[config.mk]
export PLATFORM = asap7
export DESIGN_NAME = cpu_sequencer_flat
export DESIGN_NICKNAME = d
export VERILOG_FILES = /design/src/rtl/cpu_sequencer_pkg.sv /design/src/rtl/cpu_sequencer_if.sv /design/src/rtl/cpu_sequencer_opcode_decoder.sv /design/src/rtl/cpu_sequencer.sv /design/src/flat_wrapper.sv
export SDC_FILE = /design/constraint.sdc
export NUM_CORES = 1
export LEC_CHECK = 0
export ABC_AREA = 0
export BUFFER_PORTS_ARGS = -buffer_cell BUFx2_ASAP7_75t_R
export CAP_MARGIN = 40
export CORE_MARGIN = 1
export CORE_UTILIZATION = 40
export CORNER = BC
export DETAILED_ROUTE_END_ITERATION = 10
export SKIP_CTS_REPAIR_TIMING = 1
export SLEW_MARGIN = 20
export SYNTH_ARGS = -nofsm -noshare
export SYNTH_HDL_FRONTEND = slang
export SYNTH_HIERARCHICAL = 1
export SYNTH_MINIMUM_KEEP_SIZE = 0
export SYNTH_SLANG_ARGS = --single-unit
export TNS_END_PERCENT = 30
[constraint.sdc]
# times in ps, capacitances in fF
create_clock -name clk -period 349 [get_ports clk]
set_input_delay 69.8 -clock clk [delete_from_list [all_inputs] [get_ports clk]]
set_output_delay 69.8 -clock clk [all_outputs]
set_load 3 [all_outputs]
[src/rtl/cpu_sequencer_pkg.sv]
// Shared opcode/ALU encodings, sequencer state type and instruction field helpers
// for the multi-cycle fetch/decode/execute controller.
package cpu_pkg;

  localparam int unsigned INSTR_W = 16;

  localparam logic [3:0] OP_NOP  = 4'b0000;
  localparam logic [3:0] OP_ADD  = 4'b0001;
  localparam logic [3:0] OP_SUB  = 4'b0010;
  localparam logic [3:0] OP_AND  = 4'b0011;
  localparam logic [3:0] OP_OR   = 4'b0100;
  localparam logic [3:0] OP_HALT = 4'b1111;

  localparam logic [2:0] ALU_ADD = 3'b000;
  localparam logic [2:0] ALU_SUB = 3'b001;
  localparam logic [2:0] ALU_AND = 3'b100;
  localparam logic [2:0] ALU_OR  = 3'b101;

  typedef enum logic [2:0] {
    S_IDLE,
    S_FETCH,
    S_DECODE,
    S_EXEC,
    S_HALTED
  } state_t;

  function automatic logic [3:0] opcode_of(input logic [INSTR_W-1:0] instr);
    return instr[15:12];
  endfunction

endpackage

[src/rtl/cpu_sequencer_if.sv]
// Instruction-memory fetch handshake between the sequencer (master) and imem (slave).
interface cpu_sequencer_if
  import cpu_pkg::*;
#(
  parameter int unsigned PC_W = 8
);

  logic               req;
  logic [PC_W-1:0]    addr;
  logic               ready;
  logic [INSTR_W-1:0] rdata;

  modport master (output req, addr, input ready, rdata);
  modport slave  (input req, addr, output ready, rdata);

endinterface

[src/rtl/cpu_sequencer_opcode_decoder.sv]
// Pure combinational opcode map: ALU select plus ALU/halt classification.
module opcode_decoder
  import cpu_pkg::*;
(
  input  logic [3:0] opcode,
  output logic [2:0] alu_control,
  output logic       is_alu,
  output logic       is_halt
);

  always_comb begin
    alu_control = ALU_ADD;
    is_alu      = 1'b0;
    is_halt     = 1'b0;
    case (opcode)
      OP_ADD:  begin alu_control = ALU_ADD; is_alu = 1'b1; end
      OP_SUB:  begin alu_control = ALU_SUB; is_alu = 1'b1; end
      OP_AND:  begin alu_control = ALU_AND; is_alu = 1'b1; end
      OP_OR:   begin alu_control = ALU_OR;  is_alu = 1'b1; end
      OP_HALT: is_halt = 1'b1;
      default: ;
    endcase
  end

endmodule

[src/rtl/cpu_sequencer.sv]
// Multi-cycle fetch/decode/execute controller: owns PC and IR, handshakes with
// instruction memory and sequences ALU control and register write enable.
module cpu_sequencer
  import cpu_pkg::*;
#(
  parameter int unsigned PC_W  = 8,
  parameter int unsigned CNT_W = 16
) (
  input  logic                 clk,
  input  logic                 rst_n,
  input  logic                 start,
  cpu_sequencer_if.master      imem,
  output logic [3:0]           rd_addr,
  output logic [3:0]           rs1_addr,
  output logic [3:0]           rs2_addr,
  output logic [2:0]           alu_control,
  output logic                 reg_write,
  output logic                 busy,
  output logic                 halted,
  output logic [CNT_W-1:0]     retired_count
);

  state_t             state;
  logic [PC_W-1:0]    pc;
  logic [INSTR_W-1:0] ir;

  logic [3:0] dec_op;
  logic [2:0] dec_alu;
  logic       dec_is_alu;
  logic       dec_is_halt;

  // In FETCH the incoming word is decoded so alu_control can be registered on
  // the same edge that loads IR; afterwards the decoder looks at IR.
  assign dec_op = (state == S_FETCH) ? opcode_of(imem.rdata) : opcode_of(ir);

  opcode_decoder u_dec (
    .opcode      (dec_op),
    .alu_control (dec_alu),
    .is_alu      (dec_is_alu),
    .is_halt     (dec_is_halt)
  );

  assign imem.addr = pc;
  assign rd_addr   = ir[11:8];
  assign rs1_addr  = ir[7:4];
  assign rs2_addr  = ir[3:0];

  always_ff @(posedge clk or negedge rst_n) begin
    if (!rst_n) begin
      state         <= S_IDLE;
      pc            <= '0;
      ir            <= '0;
      retired_count <= '0;
      imem.req      <= 1'b0;
      alu_control   <= '0;
      reg_write     <= 1'b0;
      busy          <= 1'b0;
      halted        <= 1'b0;
    end else begin
      case (state)
        S_IDLE, S_HALTED: begin
          if (start) begin
            state         <= S_FETCH;
            pc            <= '0;
            retired_count <= '0;
            imem.req      <= 1'b1;
            busy          <= 1'b1;
            halted        <= 1'b0;
          end
        end
        S_FETCH: begin
          if (imem.ready) begin
            state       <= S_DECODE;
            ir          <= imem.rdata;
            pc          <= pc + 1'b1;
            imem.req    <= 1'b0;
            alu_control <= dec_alu;
          end
        end
        S_DECODE: begin
          if (dec_is_halt) begin
            state       <= S_HALTED;
            alu_control <= '0;
            busy        <= 1'b0;
            halted      <= 1'b1;
          end else begin
            state     <= S_EXEC;
            reg_write <= dec_is_alu;
          end
        end
        S_EXEC: begin
          state       <= S_FETCH;
          reg_write   <= 1'b0;
          alu_control <= '0;
          imem.req    <= 1'b1;
          if (retired_count != '1) retired_count <= retired_count + 1'b1;
        end
        default: begin
          state       <= S_IDLE;
          imem.req    <= 1'b0;
          alu_control <= '0;
          reg_write   <= 1'b0;
          busy        <= 1'b0;
          halted      <= 1'b0;
        end
      endcase
    end
  end

endmodule
[src/flat_wrapper.sv]
// flat-port wrapper written by rule: the top's interface ports become plain ports
module cpu_sequencer_flat import cpu_pkg::*;
#(
  parameter int unsigned PC_W  = 8,
  parameter int unsigned CNT_W = 16
)
  (clk, rst_n, start, rd_addr, rs1_addr, rs2_addr, alu_control, reg_write, busy, halted, retired_count, imem_req, imem_addr, imem_ready, imem_rdata);
  cpu_sequencer_if #(.PC_W(PC_W)) imem_i ();
  input  logic clk;
  input  logic rst_n;
  input  logic start;
  output logic [3:0] rd_addr;
  output logic [3:0] rs1_addr;
  output logic [3:0] rs2_addr;
  output logic [2:0] alu_control;
  output logic reg_write;
  output logic busy;
  output logic halted;
  output logic [CNT_W-1:0] retired_count;
  output wire logic [$bits(imem_i.req)-1:0] imem_req;
  output wire logic [$bits(imem_i.addr)-1:0] imem_addr;
  input wire logic [$bits(imem_i.ready)-1:0] imem_ready;
  input wire logic [$bits(imem_i.rdata)-1:0] imem_rdata;
  assign imem_req = imem_i.req;
  assign imem_addr = imem_i.addr;
  assign imem_i.ready = imem_ready;
  assign imem_i.rdata = imem_rdata;
  cpu_sequencer #(.PC_W(PC_W), .CNT_W(CNT_W)) u_core (.clk(clk), .rst_n(rst_n), .start(start), .imem(imem_i), .rd_addr(rd_addr), .rs1_addr(rs1_addr), .rs2_addr(rs2_addr), .alu_control(alu_control), .reg_write(reg_write), .busy(busy), .halted(halted), .retired_count(retired_count));
endmodule
[asap7_excerpts/config.mk]
# From asap7/config.mk (excerpt)
# The design's config.mk overrides what is set with ?=.
export DONT_USE_CELLS          = *x1p*_ASAP7* *xp*_ASAP7*
export DONT_USE_CELLS          += SDF* ICG*
export MIN_ROUTING_LAYER       ?= M2
export MIN_CLK_ROUTING_LAYER   ?= M4
export MAX_ROUTING_LAYER       ?= M7
[asap7_excerpts/tech.lef]
# From asap7/lef/asap7_tech_1x_201209.lef (excerpt)
LAYER M1
  TYPE ROUTING ;
  DIRECTION VERTICAL ;
  PITCH 0.036 ;
  WIDTH 0.018 ;
END M1
LAYER M2
  TYPE ROUTING ;
  DIRECTION HORIZONTAL ;
  WIDTH 0.018 ;
  PITCH 0.045 0.036 ;
END M2
LAYER M3
  TYPE ROUTING ;
  DIRECTION VERTICAL ;
  PITCH 0.036 ;
  WIDTH 0.018 ;
END M3
LAYER M4
  TYPE ROUTING ;
  DIRECTION HORIZONTAL ;
  PITCH 0.048 ;
  WIDTH 0.024 ;
END M4
LAYER M5
  TYPE ROUTING ;
  DIRECTION VERTICAL ;
  PITCH 0.048 ;
  WIDTH 0.024 ;
END M5
LAYER M6
  TYPE ROUTING ;
  DIRECTION HORIZONTAL ;
  PITCH 0.064 ;
  WIDTH 0.032 ;
END M6
LAYER M7
  TYPE ROUTING ;
  DIRECTION VERTICAL ;
  PITCH 0.064 ;
  WIDTH 0.032 ;
  TYPE ROUTING ;
  DIRECTION VERTICAL ;
END M7
# From asap7/lef/asap7sc7p5t_28_R_1x_220121a.lef (excerpt)
SITE asap7sc7p5t
  CLASS CORE ;
  SIZE 0.054 BY 0.270 ;
END asap7sc7p5t
[asap7_excerpts/setRC.tcl]
# From asap7/setRC.tcl (excerpt)
# Resistance in kohm and capacitance in fF, per um of wire. Final timing uses extracted values instead.
set_layer_rc -layer M2 -resistance 4.62311E-02 -capacitance 1.84542E-01
set_layer_rc -layer M3 -resistance 3.63251E-02 -capacitance 1.53955E-01
set_layer_rc -layer M4 -resistance 2.03083E-02 -capacitance 1.89434E-01
set_layer_rc -layer M5 -resistance 1.93005E-02 -capacitance 1.71593E-01
set_layer_rc -layer M6 -resistance 1.18619E-02 -capacitance 1.76146E-01
set_layer_rc -layer M7 -resistance 1.25311E-02 -capacitance 1.47030E-01
set_wire_rc -signal -resistance 3.23151E-02 -capacitance 1.73323E-01
set_wire_rc -clock -resistance 5.13971E-02 -capacitance 1.44549E-01
[asap7_excerpts/cells.lib]
/* Parts of the Liberty data used for synthesis and timing (excerpt, values as in the source). It
   holds, for a selection of cell families, the type with the most total area after synthesis of run
   1. It also covers part of the worst setup path after layout of run 1. Delay tables are given for
   some arcs of that path. Where several tables fit an arc's edges, the slowest sets its delay;
   tables that set no delay on this path are left out. All files have the units and conditions of
   the first. Other cells, attributes and tables are omitted. */
/* asap7/lib/NLDM/asap7sc7p5t_AO_RVT_FF_nldm_211120.lib.gz */
library (asap7sc7p5t_AO_RVT_FF_nldm_211120) {
  delay_model : table_lookup;
  capacitive_load_unit (1,ff);
  leakage_power_unit : "1pW";
  time_unit : "1ps";
  voltage_unit : "1V";
  input_threshold_pct_fall : 50;
  input_threshold_pct_rise : 50;
  nom_temperature : 0;
  nom_voltage : 0.77;
  output_threshold_pct_fall : 50;
  output_threshold_pct_rise : 50;
  slew_lower_threshold_pct_fall : 10;
  slew_lower_threshold_pct_rise : 10;
  slew_upper_threshold_pct_fall : 90;
  slew_upper_threshold_pct_rise : 90;
  operating_conditions (PVT_0P77V_0C) {
    process : 1;
    temperature : 0;
    voltage : 0.77;
  }
  lu_table_template (delay_template_7x7_x1) {
    variable_1 : input_net_transition;
    variable_2 : total_output_net_capacitance;
  }
  cell (AO21x1_ASAP7_75t_R) {
    area : 0.08748;
    leakage_power () {
      value : 82.0151;
    }
    pin (Y) {
      direction : output;
      function : "(A1 * A2) + (B)";
      timing () {
        related_pin : "B";
        timing_sense : positive_unate;
        timing_type : combinational;
        when : "(!A1 * A2)";
        cell_fall (delay_template_7x7_x1) {
          index_1 ("5, 10, 20, 40, 80, 160, 320");
          index_2 ("0.72, 1.44, 2.88, 5.76, 11.52, 23.04, 46.08");
          values ( \
            "14.9859, 17.1689, 20.9613, 27.8794, 41.2786, 67.9014, 121.083", \
            "16.1007, 18.2854, 22.0666, 28.9953, 42.4014, 69.0261, 122.209", \
            "18.1893, 20.3957, 24.1997, 31.1317, 44.5267, 71.1549, 124.335", \
            "21.4145, 23.7052, 27.5874, 34.5734, 48.0512, 74.688, 127.859", \
            "26.231, 28.6314, 32.6428, 39.769, 53.2913, 80.0352, 133.199", \
            "33.7709, 36.3984, 40.5847, 47.8101, 61.3779, 88.0961, 141.433", \
            "45.2899, 48.1824, 52.787, 60.49, 74.245, 101.124, 154.347" \
          );
        }
      }
    }
    pin (A1) {
      direction : input;
      capacitance : 0.620008;
    }
    pin (A2) {
      direction : input;
      capacitance : 0.634173;
    }
    pin (B) {
      direction : input;
      capacitance : 0.634463;
    }
  }
}
/* asap7/lib/NLDM/asap7sc7p5t_INVBUF_RVT_FF_nldm_220122.lib.gz */
library (asap7sc7p5t_INVBUF_RVT_FF_nldm_211120) {
  cell (INVx1_ASAP7_75t_R) {
    area : 0.04374;
    leakage_power () {
      value : 32.6162;
    }
    pin (Y) {
      direction : output;
      function : "!A";
    }
    pin (A) {
      direction : input;
      capacitance : 0.683716;
    }
  }
}
/* asap7/lib/NLDM/asap7sc7p5t_SIMPLE_RVT_FF_nldm_211120.lib.gz */
library (asap7sc7p5t_SIMPLE_RVT_FF_nldm_250407) {
  lu_table_template (delay_template_7x7) {
    variable_1 : input_net_transition;
    variable_2 : total_output_net_capacitance;
  }
  cell (AND3x1_ASAP7_75t_R) {
    area : 0.08748;
    cell_leakage_power : 64.4823;
    leakage_power () {
      value : 64.4823;
    }
    pin (Y) {
      direction : output;
      function : "(A * B * C)";
    }
    pin (A) {
      direction : input;
      capacitance : 0.653322;
    }
    pin (B) {
      direction : input;
      capacitance : 0.612447;
    }
    pin (C) {
      direction : input;
      capacitance : 0.645417;
    }
  }
  cell (AND5x1_ASAP7_75t_R) {
    area : 0.11664;
    pin (Y) {
      direction : output;
      function : "(A * B * C * D * E)";
      timing () {
        related_pin : "E";
        timing_sense : positive_unate;
        timing_type : combinational;
        cell_rise (delay_template_7x7) {
          index_1 ("5, 10, 20, 40, 80, 160, 320");
          index_2 ("5.76, 11.52, 23.04, 46.08, 92.16, 184.32, 368.64");
          values ( \
            "43.2578, 59.1709, 89.6439, 150.047, 270.696, 511.982, 994.54", \
            "43.8972, 59.8088, 90.289, 150.695, 271.353, 512.637, 995.199", \
            "44.9093, 60.8201, 91.3055, 151.713, 272.375, 513.65, 996.222", \
            "46.409, 62.3741, 92.8587, 153.265, 273.958, 515.273, 997.767", \
            "48.3382, 64.4848, 95.0437, 155.468, 276.129, 517.412, 999.794", \
            "50.8556, 67.048, 97.7565, 158.387, 279.02, 520.261, 1002.79", \
            "53.7411, 70.4502, 101.435, 162.136, 283.054, 524.286, 1006.66" \
          );
        }
      }
    }
    pin (A) {
      direction : input;
      capacitance : 0.565781;
    }
    pin (B) {
      direction : input;
      capacitance : 0.521039;
    }
    pin (C) {
      direction : input;
      capacitance : 0.519626;
    }
    pin (D) {
      direction : input;
      capacitance : 0.519304;
    }
    pin (E) {
      direction : input;
      capacitance : 0.560405;
    }
  }
  cell (NOR2x1_ASAP7_75t_R) {
    area : 0.08748;
    pin (Y) {
      direction : output;
      function : "(!A * !B)";
      timing () {
        related_pin : "B";
        timing_sense : negative_unate;
        timing_type : combinational;
        cell_fall (delay_template_7x7) {
          index_1 ("5, 10, 20, 40, 80, 160, 320");
          index_2 ("0.72, 1.44, 2.88, 5.76, 11.52, 23.04, 46.08");
          values ( \
            "5.76459, 7.58798, 11.061, 17.8188, 31.1867, 57.8425, 111.108", \
            "7.09374, 9.07232, 12.5792, 19.3799, 32.7821, 59.4597, 112.744", \
            "8.81029, 11.4265, 15.6103, 22.5113, 35.9617, 62.696, 115.993", \
            "11.1162, 14.5169, 20.0074, 28.5541, 42.3803, 69.1332, 122.453", \
            "14.1667, 18.6409, 25.8586, 37.1815, 54.4579, 82.1005, 135.469", \
            "18.2503, 24.149, 33.5791, 48.4299, 71.3225, 106.142, 161.47", \
            "23.5388, 31.4111, 43.8414, 63.4648, 93.5587, 139.744, 209.659" \
          );
        }
      }
    }
    pin (A) {
      direction : input;
      capacitance : 1.08944;
    }
    pin (B) {
      direction : input;
      capacitance : 1.10419;
    }
  }
}
/* asap7/lib/NLDM/asap7sc7p5t_SEQ_RVT_FF_nldm_220123.lib */
library (asap7sc7p5t_SEQ_RVT_FF_nldm_220123) {
  cell (DFFASRHQNx1_ASAP7_75t_R) {
    area : 0.37908;
    leakage_power () {
      value : 190.671;
    }
    pin (QN) {
      direction : output;
      function : "IQN";
    }
    pin (CLK) {
      direction : input;
      capacitance : 0.503152;
    }
    pin (D) {
      direction : input;
      capacitance : 0.623429;
    }
    pin (RESETN) {
      direction : input;
      capacitance : 0.802909;
    }
    pin (SETN) {
      direction : input;
      capacitance : 1.16446;
    }
    ff (IQN,IQNN) {
      clear : "!SETN";
      clocked_on : "CLK";
      next_state : "!D";
      preset : "!RESETN";
    }
  }
}
---- Yosys cells after proc, flatten, opt, wreduce, memory -nomap -nowiden ----
Index checks and enable logic that the tools add are counted.
word-level totals
  register bits ........................... 50
  input port bits ......................... 20
  output and inout port bits .............. 43
  word-level logic and storage cells ...... 72
operators by class
  add/sub/neg operators ................... 2
  eq/ne operators ......................... 15
  multiplexer cells ....................... 27
  bitwise gates (word level) .............. 4
  reductions and logical operators ........ 15
operators with widths
  operator                 number
  $mux W16                 2
  $pmux W16 S2             1
  $pmux W3 S3              2
  $add A16 B1 Y16 const B  1
  $mux W8                  2
  $ne A16 B16 Y1 const B   1
  $pmux W8 S2              1
  $mux W3                  5
  $reduce_and A3 Y1        5
  $pmux W3 S4              1
  $add A8 B1 Y8 const B    1
  $eq A4 B2 Y1 const B     2
  $mux W1                  8
  $eq A3 B2 Y1 const B     2
  $ne A2 B2 Y1 const B     3
  $pmux W1 S3              2
  $reduce_and A2 Y1        3
  $eq A4 B1 Y1 const B     1
  $eq A4 B3 Y1 const B     1
  $eq A4 B4 Y1 const B     1
  $mux W4                  1
  $ne A2 B1 Y1 const B     2
  $not A1 Y1               4
  $pmux W1 S4              1
  other kinds (8)          10

---- Logic depth before layout (Yosys ltp) ----
Gate-level depths: netlist of run 1.
  depth in word-level cells ............... 7
  gate-level depth with buffers ........... 10
  mapped depth without buffers ............ 9

---- Cells and area by module ----
The synthesis of run 1 kept the hierarchy.
by module, submodules not included
  module          times used  cells an instance  area each (um^2)  sequential area each (um^2)
  cpu_sequencer   1           308                40.722            18.954
  opcode_decoder  1           15                 1.400             0.000

---- Worst setup path before layout of run 1 ----
No wires, ideal clock.
  kind .................................... register -> register
  start point ............................. reg u_core.state[0]
  end point ............................... reg u_core.alu_control[2]
  library setup time ...................... 14.7 ps
  arrival ................................. 243.7 ps
  required time ........................... 334.3 ps
  slack ................................... 90.5 ps
  stages on the path, launching flop included .. 10
  path buffers ............................ 1
  clock period less this slack ............ 258.5 ps
  path through ............................ DFFASRHQNx1 INVx1 AND3x1 BUFx2 NOR2x1 AO21x1 OR4x2 NAND2x2 AND5x1 AO21x1
on the way
  cells in the longest elaborated chain, start to end .. 6
  elaborated cells on any way between the ends .. 18
  those cells by class .................... eq/ne: 9; mux: 5; bitwise: 1; reduce/logical: 3
ends and longest elaborated chain
  item                                                 RTL line                            RTL
  start, declared                                      cpu_sequencer.sv:23                 state_t state;
  start signal, assigned                               cpu_sequencer.sv:50                 state <= S_IDLE;
  start signal, assigned                               cpu_sequencer.sv:63                 state <= S_FETCH;
  start signal, assigned                               cpu_sequencer.sv:73                 state <= S_DECODE;
  $eq A3 B1 Y1 (*)                                     cpu_sequencer.sv:34                 assign dec_op = (state == S_FETCH) ? opcode_of(imem.rdata) : opcode_of(ir);
  $mux W4 (*)                                          cpu_sequencer.sv:34
  net u_core.dec_op[1]                                 cpu_sequencer.sv:27                 logic [3:0] dec_op;
  $eq A4 B3 Y1 / $eq A4 B2 Y1 (equally long branches)  cpu_sequencer_opcode_decoder.sv:15  case (opcode)
  $pmux W3 S3 (*)                                      cpu_sequencer_opcode_decoder.sv:15
  net u_core.dec_alu[2]                                cpu_sequencer.sv:28                 logic [2:0] dec_alu;
  $mux W3 (*)                                          cpu_sequencer.sv:72                 if (imem.ready) begin
  $pmux W3 S3 (*)                                      cpu_sequencer.sv:60                 case (state)
  end signal, assigned                                 cpu_sequencer.sv:77                 alu_control <= dec_alu;
  end, declared                                        cpu_sequencer.sv:16                 output logic [2:0] alu_control,
The timed path passes the listed nets; every way through them passes the cells marked *. The select of a mux whose other input is x is not followed.
A chain may end at the register's enable or synchronous reset.

---- Final worst setup path of run 1 ----
Ends and elaborated chain as after synthesis.

---- The excerpt's cells in the synthesized netlist of run 1 ----
instances and area
  library cell                   number  area of all instances (um^2)
  DFFASRHQNx1                    50      18.954
  AO21x1                         47      4.112
  AND3x1                         29      2.537
  INVx1                          56      2.449
  NOR2x1                         16      1.400
  AND5x1                         6       0.700
  types not in the excerpt (30)  119     11.970
  all cells                      323     42.122

---- Worst setup path after layout of run 1, arc by arc ----
With extracted wires. A load is pins plus wire; the timer also models wire resistance, so a delay can differ from the table's value at that load.
start of the path
  kind .................................... register -> register
  launch clock arrival .................... 41.6 ps
arc by arc
  library cell  pins       edge in and out  wire delay to the input (ps)  input slew (ps)  fanout  output load (fF)  cell delay (ps)  output arrival (ps)
  DFFASRHQNx1   CLK to QN  rise to fall     0.0                           31.7             2       1.54              47.6             89.2
  INVx1         A to Y     fall to rise     0.1                           19.7             6       3.99              18.8             108.1
  AND3x1        B to Y     rise to rise     0.2                           27.9             21      17.66             64.4             172.6
  NOR2x1        B to Y     rise to fall     3.8                           115.5            1       0.70              15.9             192.3
  AO21x1        B to Y     fall to fall     0.1                           20.9             5       4.53              28.1             220.5
  OR4x2         B to Y     fall to fall     0.4                           27.7             2       4.34              40.5             261.4
  NAND2x2       A to Y     fall to rise     0.2                           20.5             1       0.68              11.0             272.6
  AND5x1        E to Y     rise to rise     0.1                           10.8             1       0.67              29.9             302.6
  AO21x1        B to Y     rise to rise     0.0                           12.5             1       0.73              12.4             315.0
end of the path
  arrival ................................. 315.1 ps
  required time ........................... 379.2 ps
  slack ................................... 64.2 ps

==> key figures, run 1 <==
Status
  – Status: finished, final reports clean

CTS
  – Clock sinks: 50
  – Clk slew on worst S/H paths: 33 ps
  – Worst-Skew Late Latency: 43 ps
  – H-tree depth: 2
  – CTS root buffer: BUFx2
  – CTS Buffer Depth: 2
  – CTS tree: done
  – CTS Buf Count: 5

Power
  – Pint: 546.3 uW
  – VDD IR-drop max: 0.005646 V
  – Leakage Power: 23.60 nW
  – PwrDens: 19050 mW/mm2
  – Net Sw Frac: 0.4249
  – Sequential Power Share: 0.316
  – Logic gate share of total power: 0.552
  – Psw: 403.7 uW
  – Clock network power share: 0.132

Worst setup path
  – Arr. time, crit path: 315 ps
  – Startpoint types: flip-flop
  – Worst setup path category: reg2reg
  – Flop-to-flop setup slack: 64 ps
  – Worst R2R Path Depth: 8
  – Data required, critical path: 379 ps
  – Max Fanout on Critical Path: 21
  – Reg-to-reg startpoint: u_core/state[0]
  – Crit path launch: u_core/state[0]
  – RR Endpoint: u_core/alu_control[2]
  – Crit path capture: u_core/alu_control[2]
  – Crit end category: flip-flop

Global route
  – Largest net degree at the start of global routing: 51
  – Gr usage total: 0.06857
  – Top Usage Layer GRT: M2
  – Grt M3 use: 0.1275
  – Vias in the first global route: 2941
  – M4 Usage GRT: 0.02646
  – First-pass GRT wire length: 1.356 mm
  – M2 global-route usage: 0.1609
  – GR Overflow Total: 0

STA
  – Hold Vio Cnt, Final: 0
  – Fin. max-slew vios: 0
  – Max-Slew Margin vs Limit: 0.4671
  – Worst-Margin Slew: 170.5 ps
  – Fin Setup TNS: 0 ps
  – Clock skew: 4.747 ps
  – Worst Slack Setup Final: 64.16 ps
  – RSZ-0062 raised after global routing: no
  – Period utilization: 0.8162
  – Final min period: 284.8 ps
  – Setup violators final: 0
  – Maximum operating frequency: 3511 MHz

Logic synthesis
  – Synth cell count leaders: INVx1 (56), DFFASRHQNx1 (50), AO21x1 (47)
  – Synthesized flop and latch total: 50
  – Ys async rst share: 1.000
  – Yosys Warn Count: 34
  – Ys flop type: DFFASRHQNx1
  – Cell area after synthesis: 42.12 um2
  – Top post-synthesis cells by area: DFFASRHQNx1 (45%), AO21x1 (9.8%), AND3x1 (6.0%), INVx1 (5.8%), BUFx2 (3.8%)
  – Netlist cell types: 36
  – Avg Inst Size Synth: 0.1304 um2
  – Gate Count Post-Synth: 323
  – Sequential share of the synthesized area: 0.4500
  – Cell taking the most area after synthesis: DFFASRHQNx1
  – Most frequent cell after synthesis: INVx1
  – Post-synth top area share: 0.4500

Hold path
  – Hold Crit Start: imem_rdata[12]
  – Hold WC Path Type: in2reg

Detailed routing
  – Wire length on M4: 65 um
  – WL/cell: 1.675 um
  – Detailed Route WL: 824 um
  – Initial DRT Pass Iterations: 3
  – Vias per cell: 6.366
  – DRT iter0 DRCs: 120
  – Routed Antenna Nets: 0
  – Wl on M2: 351 um
  – Vias after detailed routing: 3132
  – M3 wire len: 375 um
  – Drt drc: 0

Die
  – I/O Pins: 63
  – Die X: 12.26 um
  – Core area: 102.0 um2
  – Starting Density: 0.4131
  – Die Y: 12.26 um
  – FP Rows: 37
  – Die footprint: 150.3 um2

Placed design
  – Routability congestion estimate: 0.5220
  – DP HPWL: 592.3 um
  – PortBufs: 62
  – Worst setup slack after placement: 67.32 ps

Final layout
  – Area of the multi-input gates: 18.33 um2
  – Layout filler cell count: 571
  – Layout Utilization: 0.4891
  – P&R area growth vs syn: 18.38%
  – Seq. cell area: 18.95 um2
  – Nets: 437
  – Ant. Diodes: 0
  – Proportion of layout cells with a drive suffix above 1: 0.2775

Run
  – # Max-Cap Violations: 0
==> layout by cell type (no fill, tap or decap), types with 3 or more instances in the layout <==
| master | n |
|---|---|
| OR5x1 | 4 |
| OR3x1 | 10 |
| OA21x2 | 6 |
| OR4x2 | 3 |
| AND5x1 | 6 |
| AO21x2 | 4 |
| DFFASRHQNx1 | 50 |
| BUFx2 | 68 |
| AND2x2 | 6 |
| OR4x1 | 5 |
| TIEHIx1 | 50 |
| AND3x1 | 29 |
| AO21x1 | 47 |
| BUFx3 | 3 |
| AOI21x1 | 3 |
| OAI21x1 | 6 |
| OR2x2 | 5 |
| AO32x1 | 4 |
| XNOR2x2 | 5 |
| NOR2x1 | 16 |
| INVx1 | 56 |
| NAND2x1 | 8 |
| OA211x2 | 3 |
| AND4x1 | 3 |
==> kinds of logic after synthesis <==
group / count (synthesis) / synth area share
compound gates: 76 / 0.1762
xor+xnor: 5 / 0.01904
buf+inv: 85 / 0.1128
flops: 50 / 0.4500
other cells: 2 / 0.002077
simple gates: 105 / 0.2399
==> flip-flops by register name, indices dropped and copies added (netlist names) <==
register and flops:
u_core/busy 1, u_core/alu_control 3, u_core/ir 16, u_core/reg_write 1, u_core/imem.req 1, u_core/state 3
u_core/retired_count 16, u_core/halted 1, u_core/imem.addr 8
==> power groups by stage <==
stage               clock, mW  sequential [mW]  combinational (mW)
finish                  0.125            0.301               0.524
detailed placement          0            0.307               0.526
global route            0.134            0.305               0.551
global placement            0            0.306               0.522
floorplan                   0            0.304               0.467
CTS                     0.127            0.301               0.527
==> final cells by class <==
class                           count  share of cell area
Multi-Input combinational cell    186              0.3675
Clock buffer                        8             0.01696
Tie cell                           51             0.04474
Timing Repair Buffer               65             0.09591
Tap cell                           74             0.04327
Inverter                           58             0.05146
Sequential cell                    50              0.3801
==> per-stage QoR <==
stage	cells	area, um2	hold slack (ps)	power (mW)
floorplan	372	44.26	38.31	0.7706
global placement	484	49.02	40.21	0.8280
detailed placement	484	49.02	40.26	0.8322
CTS	492	49.86	36.34	0.9548
global route	492	49.86	34.54	0.9905
finish	492	49.86	37.97	0.9500
==> worst min path at each step <==
stage / end / slack [ps] / cells after the start
floorplan: u_core/retired_count[15] / 38 / 1
global placement: u_core/retired_count[15] / 40 / 1
detailed placement: u_core/retired_count[15] / 40 / 1
CTS: u_core/ir[12] / 36 / 2
global route: u_core/ir[12] / 35 / 2
finish: u_core/ir[12] / 38 / 2
==> layer usage <==
metal,up-vias,share of wire
M6,0,0
M5,0,0.038
M2,1749,0.43
M3,142,0.46
M4,34,0.079
M7,-,0
M1,1207,-
==> critical path, cell delays in order (launching register included) <==
cell and delay, ps:
DFFASRHQNx1 48, INVx1 19, AND3x1 64, NOR2x1 16, AO21x1 28, OR4x2 40, NAND2x2 11, AND5x1 30
AO21x1 12
No activity file was read; power rests on OpenSTA's default activity.
==> run 2, diff against run 1 <==
clock period = 230 ps   (was 349 ps; I/O delays follow)
==> run 2 against run 1 <==
  * Register-to-register slack got worse by 52 ps
  * Sequential share of layout area is 0.91 points lower
  * Fmax is 31% higher
  * Sequential power rose by 51%
  * Design area grew 2.5%
  * Die area stayed put
  * Routed wire length up 0.49%
  * Combinational power up 59%
  * Flip-flop and latch count did not move
  * Worst setup slack worse by 52 ps
  * Non-clock buffer count is 14 higher
  * Largest cell class unchanged
==> key figures, run 2 (same netlist as run 1, synthesis figures left out) <==
Worst setup path
  – Data required, critical path: 261 ps (was 379 ps)
  – Crit end category: flip-flop (unchanged)
  – Arr. time, crit path: 249 ps (was 315 ps)
  – Worst setup path category: reg2reg (unchanged)
  – Startpoint types: flip-flop (unchanged)
  – Max Fanout on Critical Path: 9 (was 21)
  – Worst R2R Path Depth: 8 (unchanged)

STA
  – Clock skew: 4.546 ps (was 4.747 ps)
  – Hold Vio Cnt, Final: 0 (unchanged)
  – Period utilization: 0.9468 (was 0.8162)
  – RSZ-0062 raised after global routing: no (unchanged)
  – Maximum operating frequency: 4592 MHz (was 3511 MHz)
  – Worst-Margin Slew: 118.1 ps (was 170.5 ps)
  – Max-Slew Margin vs Limit: 0.6308 (was 0.4671)
  – Final min period: 217.8 ps (was 284.8 ps)
  – Fin Setup TNS: 0 ps (unchanged)
  – Fin. max-slew vios: 0 (unchanged)
  – Setup violators final: 0 (unchanged)

CTS
  – CTS root buffer: BUFx2 (unchanged)
  – Worst-Skew Late Latency: 42 ps (was 43 ps)
  – H-tree depth: 2 (unchanged)
  – Clk slew on worst S/H paths: 32 ps (was 33 ps)
  – CTS tree: done (unchanged)
  – Clock sinks: 50 (unchanged)
  – CTS Buf Count: 5 (unchanged)
  – CTS Buffer Depth: 2 (unchanged)

Placed design
  – Dpl cell area: 50.40 um2 (was 49.02 um2)
  – Routability congestion estimate: 0.5156 (was 0.5220)
  – DP HPWL: 626.2 um (was 592.3 um)
  – PortBufs: 62 (unchanged)

Die
  – Die X: 12.26 um (unchanged)
  – I/O Pins: 63 (unchanged)
  – FP Rows: 37 (unchanged)
  – Core area: 102.0 um2 (unchanged)
  – Starting Density: 0.4131 (unchanged)
  – Die footprint: 150.3 um2 (unchanged)
  – Die Y: 12.26 um (unchanged)

Final layout
  – Most common cell after layout, fill and taps aside: BUFx2 (unchanged)
  – Seq. cell area: 18.95 um2 (unchanged)
  – Ant. Diodes: 0 (unchanged)
  – Most frequent cells in the layout: BUFx2 (67), INVx1 (55), DFFASRHQNx1 (50), TIEHIx1 (50), AO21x1 (45) (was BUFx2 (68), INVx1 (56), DFFASRHQNx1 (50), TIEHIx1 (50), AO21x1 (47))
  – Proportion of layout cells with a drive suffix above 1: 0.3102 (was 0.2775)
  – Area of the multi-input gates: 18.47 um2 (was 18.33 um2)
  – P&R area growth vs syn: 21.29% (was 18.38%)
  – Layout filler cell count: 578 (was 571)
  – Finished Cell Area: 51.09 um2 (was 49.86 um2)
  – Nets: 451 (was 437)

Global route
  – GR Overflow Total: 0 (unchanged)
  – Largest net degree at the start of global routing: 51 (unchanged)
  – Gr usage total: 0.06881 (was 0.06857)
  – First-pass GRT wire length: 1.363 mm (was 1.356 mm)
  – Vias in the first global route: 3027 (was 2941)

Hold path
  – Hold WC Path Type: in2reg (unchanged)
  – Hold Crit Depth: 2 (unchanged)

Detailed routing
  – Wire length on M4: 65 um (unchanged)
  – Initial DRT Pass Iterations: 3 (unchanged)
  – Detailed Route WL: 828 um (was 824 um)
  – Routed Antenna Nets: 0 (unchanged)
  – Drt drc: 0 (unchanged)
  – M3 wire len: 406 um (was 375 um)
  – WL/cell: 1.636 um (was 1.675 um)
  – Wl on M2: 317 um (was 351 um)
  – DRT iter0 DRCs: 65 (was 120)
  – Vias per cell: 6.277 (was 6.366)
  – Vias after detailed routing: 3176 (was 3132)

Run
  – # Max-Cap Violations: 0 (unchanged)

Power
  – PwrDens: 28440 mW/mm2 (was 19050 mW/mm2)
  – VDD IR-drop max: 0.005535 V (was 0.005646 V)
  – Power, Total: 1.453 mW (was 950.0 uW)
  – Leakage Power: 25.14 nW (was 23.60 nW)

Status
  – Status: finished, final reports clean (unchanged)
run 2: stage by stage:
step,utilization,hold slack [ps],worst slack [ps],std cells
final,0.5011,14.02,12.23,506
after global routing,0.5011,10.26,3.610,506
after CTS,0.5011,12.10,12.98,506
after detailed placement,0.4944,39.90,17.15,498
after global placement,0.4944,39.33,17.95,498
after floorplan,-,29.10,-3.950,372
run 2: routing by layer:
metal | track usage | vias up | share of wire
M1 | - | 1235 | -
M2 | 0.1479 | 1732 | 0.38
M3 | 0.1415 | 166 | 0.49
M4 | 0.02245 | 43 | 0.079
M5 | 0.02432 | 0 | 0.046
M6 | 0 | 0 | 0
M7 | 0 | - | 0
run 2: worst paths after layout:
| path | to | from | slack (ps) |
|---|---|---|---|
| worst min register to register | u_core/retired_count[15] | u_core/retired_count[15] | 41 |
| worst max register to register | u_core/alu_control[2] | u_core/state[0] | 12 |
| max in group asynchronous | u_core/alu_control[0] | rst_n | 173 |
| min in group asynchronous | u_core/retired_count[14] | rst_n | 26 |
| worst max-delay path | u_core/alu_control[2] | u_core/state[0] | 12 |
| worst min-delay path | u_core/ir[15] | imem_rdata[15] | 14 |
run 2: layout make-up:
class	instances	share of cell area
tie	51	0.04366
clock buffer	6	0.01056
timing repair buffer	79	0.1176
multi-input combinational	186	0.3616
clock inverter	2	0.002854
tap	74	0.04224
sequential	50	0.3710
inverter	58	0.05051
run 2: critical path, cell delays in order, from the launching register on:
cell and delay, ps:
DFFASRHQNx1 50, INVx2 10, AND3x4 26, NOR2x1 9, AO21x1 24, OR4x2 40
NAND2x2 9, AND5x1 26, AO21x1 12
run 2: report_power, final:
group / switching [mW] / internal, mW
clock network: 0.110 / 0.0547
logic: 0.458 / 0.377
registers: 0.0567 / 0.397
==> run 3, diff against run 2 <==
CTS_BUF_LIST = BUFx4_ASAP7_75t_R   (was default)
PLACE_DENSITY_LB_ADDON = 0.12   (was default)
==> run 3 against run 2 <==
  * Die area stayed put
  * First-iteration DRC count up 26%
  * Register-to-register slack about the same
  * Routed wire length grew 0.72%
  * Worst setup slack better by 1.5 ps
  * Clock skew shrank 2.0 ps
  * Sequential power about the same
  * Via count down 0.98%
  * Design area up 0.60%
  * Critical path type unchanged
==> key figures, run 3 (same netlist as run 1, synthesis figures left out) <==
Placed design
  – DP HPWL: 632.2 um (was 626.2 um)
  – Routability congestion estimate: 0.5310 (was 0.5156)
  – Worst setup slack after placement: 15.42 ps (was 17.15 ps)
  – PortBufs: 62 (unchanged)

STA
  – Final min period: 216.3 ps (was 217.8 ps)
  – Worst-Margin Slew: 81.34 ps (was 118.1 ps)
  – Fin Setup TNS: 0 ps (unchanged)
  – Period utilization: 0.9403 (was 0.9468)
  – Maximum operating frequency: 4624 MHz (was 4592 MHz)
  – Setup violators final: 0 (unchanged)
  – Fin. max-slew vios: 0 (unchanged)
  – Worst Slack Setup Final: 13.73 ps (was 12.23 ps)
  – Max-Slew Margin vs Limit: 0.7458 (was 0.6308)
  – Clock skew: 2.558 ps (was 4.546 ps)
  – Hold Vio Cnt, Final: 0 (unchanged)
  – RSZ-0062 raised after global routing: no (unchanged)

CTS
  – Clock sinks: 50 (unchanged)
  – CTS root buffer: BUFx4 (was BUFx2)
  – CTS Buffer Depth: 2 (unchanged)
  – Worst-Skew Late Latency: 44 ps (was 42 ps)
  – CTS tree: done (unchanged)
  – Clk slew on worst S/H paths: 21 ps (was 32 ps)
  – H-tree depth: 2 (unchanged)
  – CTS Buf Count: 5 (unchanged)

Detailed routing
  – Vias after detailed routing: 3145 (was 3176)
  – Vias per cell: 6.191 (was 6.277)
  – Detailed Route WL: 834 um (was 828 um)
  – Drt drc: 0 (unchanged)
  – DRT iter0 DRCs: 82 (was 65)
  – WL/cell: 1.642 um (was 1.636 um)
  – Routed Antenna Nets: 0 (unchanged)
  – Initial DRT Pass Iterations: 3 (unchanged)

Power
  – Power, Total: 1.453 mW (about the same)
  – Pint: 830.5 uW (was 828.4 uW)
  – Leakage Power: 25.73 nW (was 25.14 nW)
  – Sequential Power Share: 0.312 (about the same)
  – VDD IR-drop max: 0.006115 V (was 0.005535 V)
  – Logic gate share of total power: 0.573 (was 0.575)
  – Clock network power share: 0.115 (was 0.113)
  – Psw: 622.5 uW (was 624.7 uW)
  – Net Sw Frac: 0.4284 (was 0.4299)
  – PwrDens: 28270 mW/mm2 (was 28440 mW/mm2)

Worst setup path
  – Arr. time, crit path: 249 ps (about the same)
  – Max Fanout on Critical Path: 9 (unchanged)
  – Startpoint types: flip-flop (unchanged)
  – Data required, critical path: 263 ps (was 261 ps)
  – Crit end category: flip-flop (unchanged)
  – Worst setup path category: reg2reg (unchanged)

Global route
  – Largest net degree at the start of global routing: 28 (was 51)
  – Vias in the first global route: 3057 (was 3027)
  – First-pass GRT wire length: 1.389 mm (was 1.363 mm)
  – GR Overflow Total: 0 (unchanged)
  – Gr usage total: 0.07042 (was 0.06881)

Die
  – Die Y: 12.26 um (unchanged)
  – Starting Density: 0.4131 (unchanged)
  – Die X: 12.26 um (unchanged)
  – Die footprint: 150.3 um2 (unchanged)
  – FP Rows: 37 (unchanged)
  – Core area: 102.0 um2 (unchanged)
  – I/O Pins: 63 (unchanged)

Final layout
  – P&R area growth vs syn: 22.01% (was 21.29%)
  – Ant. Diodes: 0 (unchanged)
  – Most frequent cells in the layout: BUFx2 (62), INVx1 (55), DFFASRHQNx1 (50), TIEHIx1 (50), AO21x1 (45) (was BUFx2 (67), INVx1 (55), DFFASRHQNx1 (50), TIEHIx1 (50), AO21x1 (45))
  – Nets: 453 (was 451)
  – Layout Utilization: 0.5041 (was 0.5011)
  – Most common cell after layout, fill and taps aside: BUFx2 (unchanged)
  – Proportion of layout cells with a drive suffix above 1: 0.3134 (was 0.3102)

Hold path
  – Hold WC Path Type: in2async (was in2reg)

Status
  – Status: finished, final reports clean (unchanged)

Run
  – # Max-Cap Violations: 0 (unchanged)
==> run 3: changes by cell type in the layout (fill, tap and decap cells not counted), sizes merged <==
cell  previous run  this run
INV             60        61
BUF             85        86
==> run 3: stage by stage <==
stage | hold WS (ps) | std cells | instance area [um2]
after floorplan | 29.10 | 372 | 44.50
final | 9.659 | 508 | 51.39
after CTS | 10.27 | 508 | 51.39
after global placement | 40.13 | 500 | 50.69
after global routing | 9.883 | 508 | 51.39
after detailed placement | 40.05 | 500 | 50.69
==> run 3: critical path, stage by stage (launching register included) <==
cell,delay (ps)
DFFASRHQNx1,48
INVx2,10
AND3x4,26
NOR2x1,9
AO21x1,25
OR4x2,39
NAND2x2,9
AND5x1,26
AO21x1,12
==> run 3: worst paths after layout <==
kind | start | end | slack (ps) | cells past startpoint
worst max register to register | u_core/state[0] | u_core/alu_control[2] | 14 | 8
max in group asynchronous | rst_n | u_core/busy | 163 | 2
worst min-delay path | rst_n | u_core/ir[6] | 10 | 1
min in group clk | imem_rdata[14] | u_core/ir[14] | 14 | 2
worst max-delay path | u_core/state[0] | u_core/alu_control[2] | 14 | 8
worst min register to register | u_core/retired_count[15] | u_core/retired_count[15] | 40 | 1
==> run 3: metal layers <==
metal | GRT usage | part of all wire | routed length [um] | vias up
M1 | - | - | - | 1239
M5 | 0.02515 | 0.043 | 36 | 0
M2 | 0.1576 | 0.40 | 332 | 1712
M6 | 0 | 0 | 0 | 0
M7 | 0 | 0 | 0 | -
M4 | 0.02566 | 0.082 | 68 | 40
M3 | 0.1375 | 0.47 | 396 | 154
==> run 3: power groups by stage <==
stage / clock network, mW / registers, mW / logic (mW)
4_1_cts: 0.171 / 0.454 / 0.839
2_1_floorplan: 0 / 0.462 / 0.724
3_5_place_dp: 0 / 0.461 / 0.837
5_1_grt: 0.180 / 0.459 / 0.878
3_3_place_gp: 0 / 0.462 / 0.834
6_report: 0.167 / 0.454 / 0.833
==> run 3: cell type report <==
cell class                 instances  area (um2)
clock buffer                       5      0.5103
clock inverter                     3      0.1895
fill                             581       50.56
inverter                          58       2.581
multi-input combinational        186       18.47
sequential                        50       18.95
tap                               74       2.158
tie                               51       2.231
timing repair buffer              81       6.299
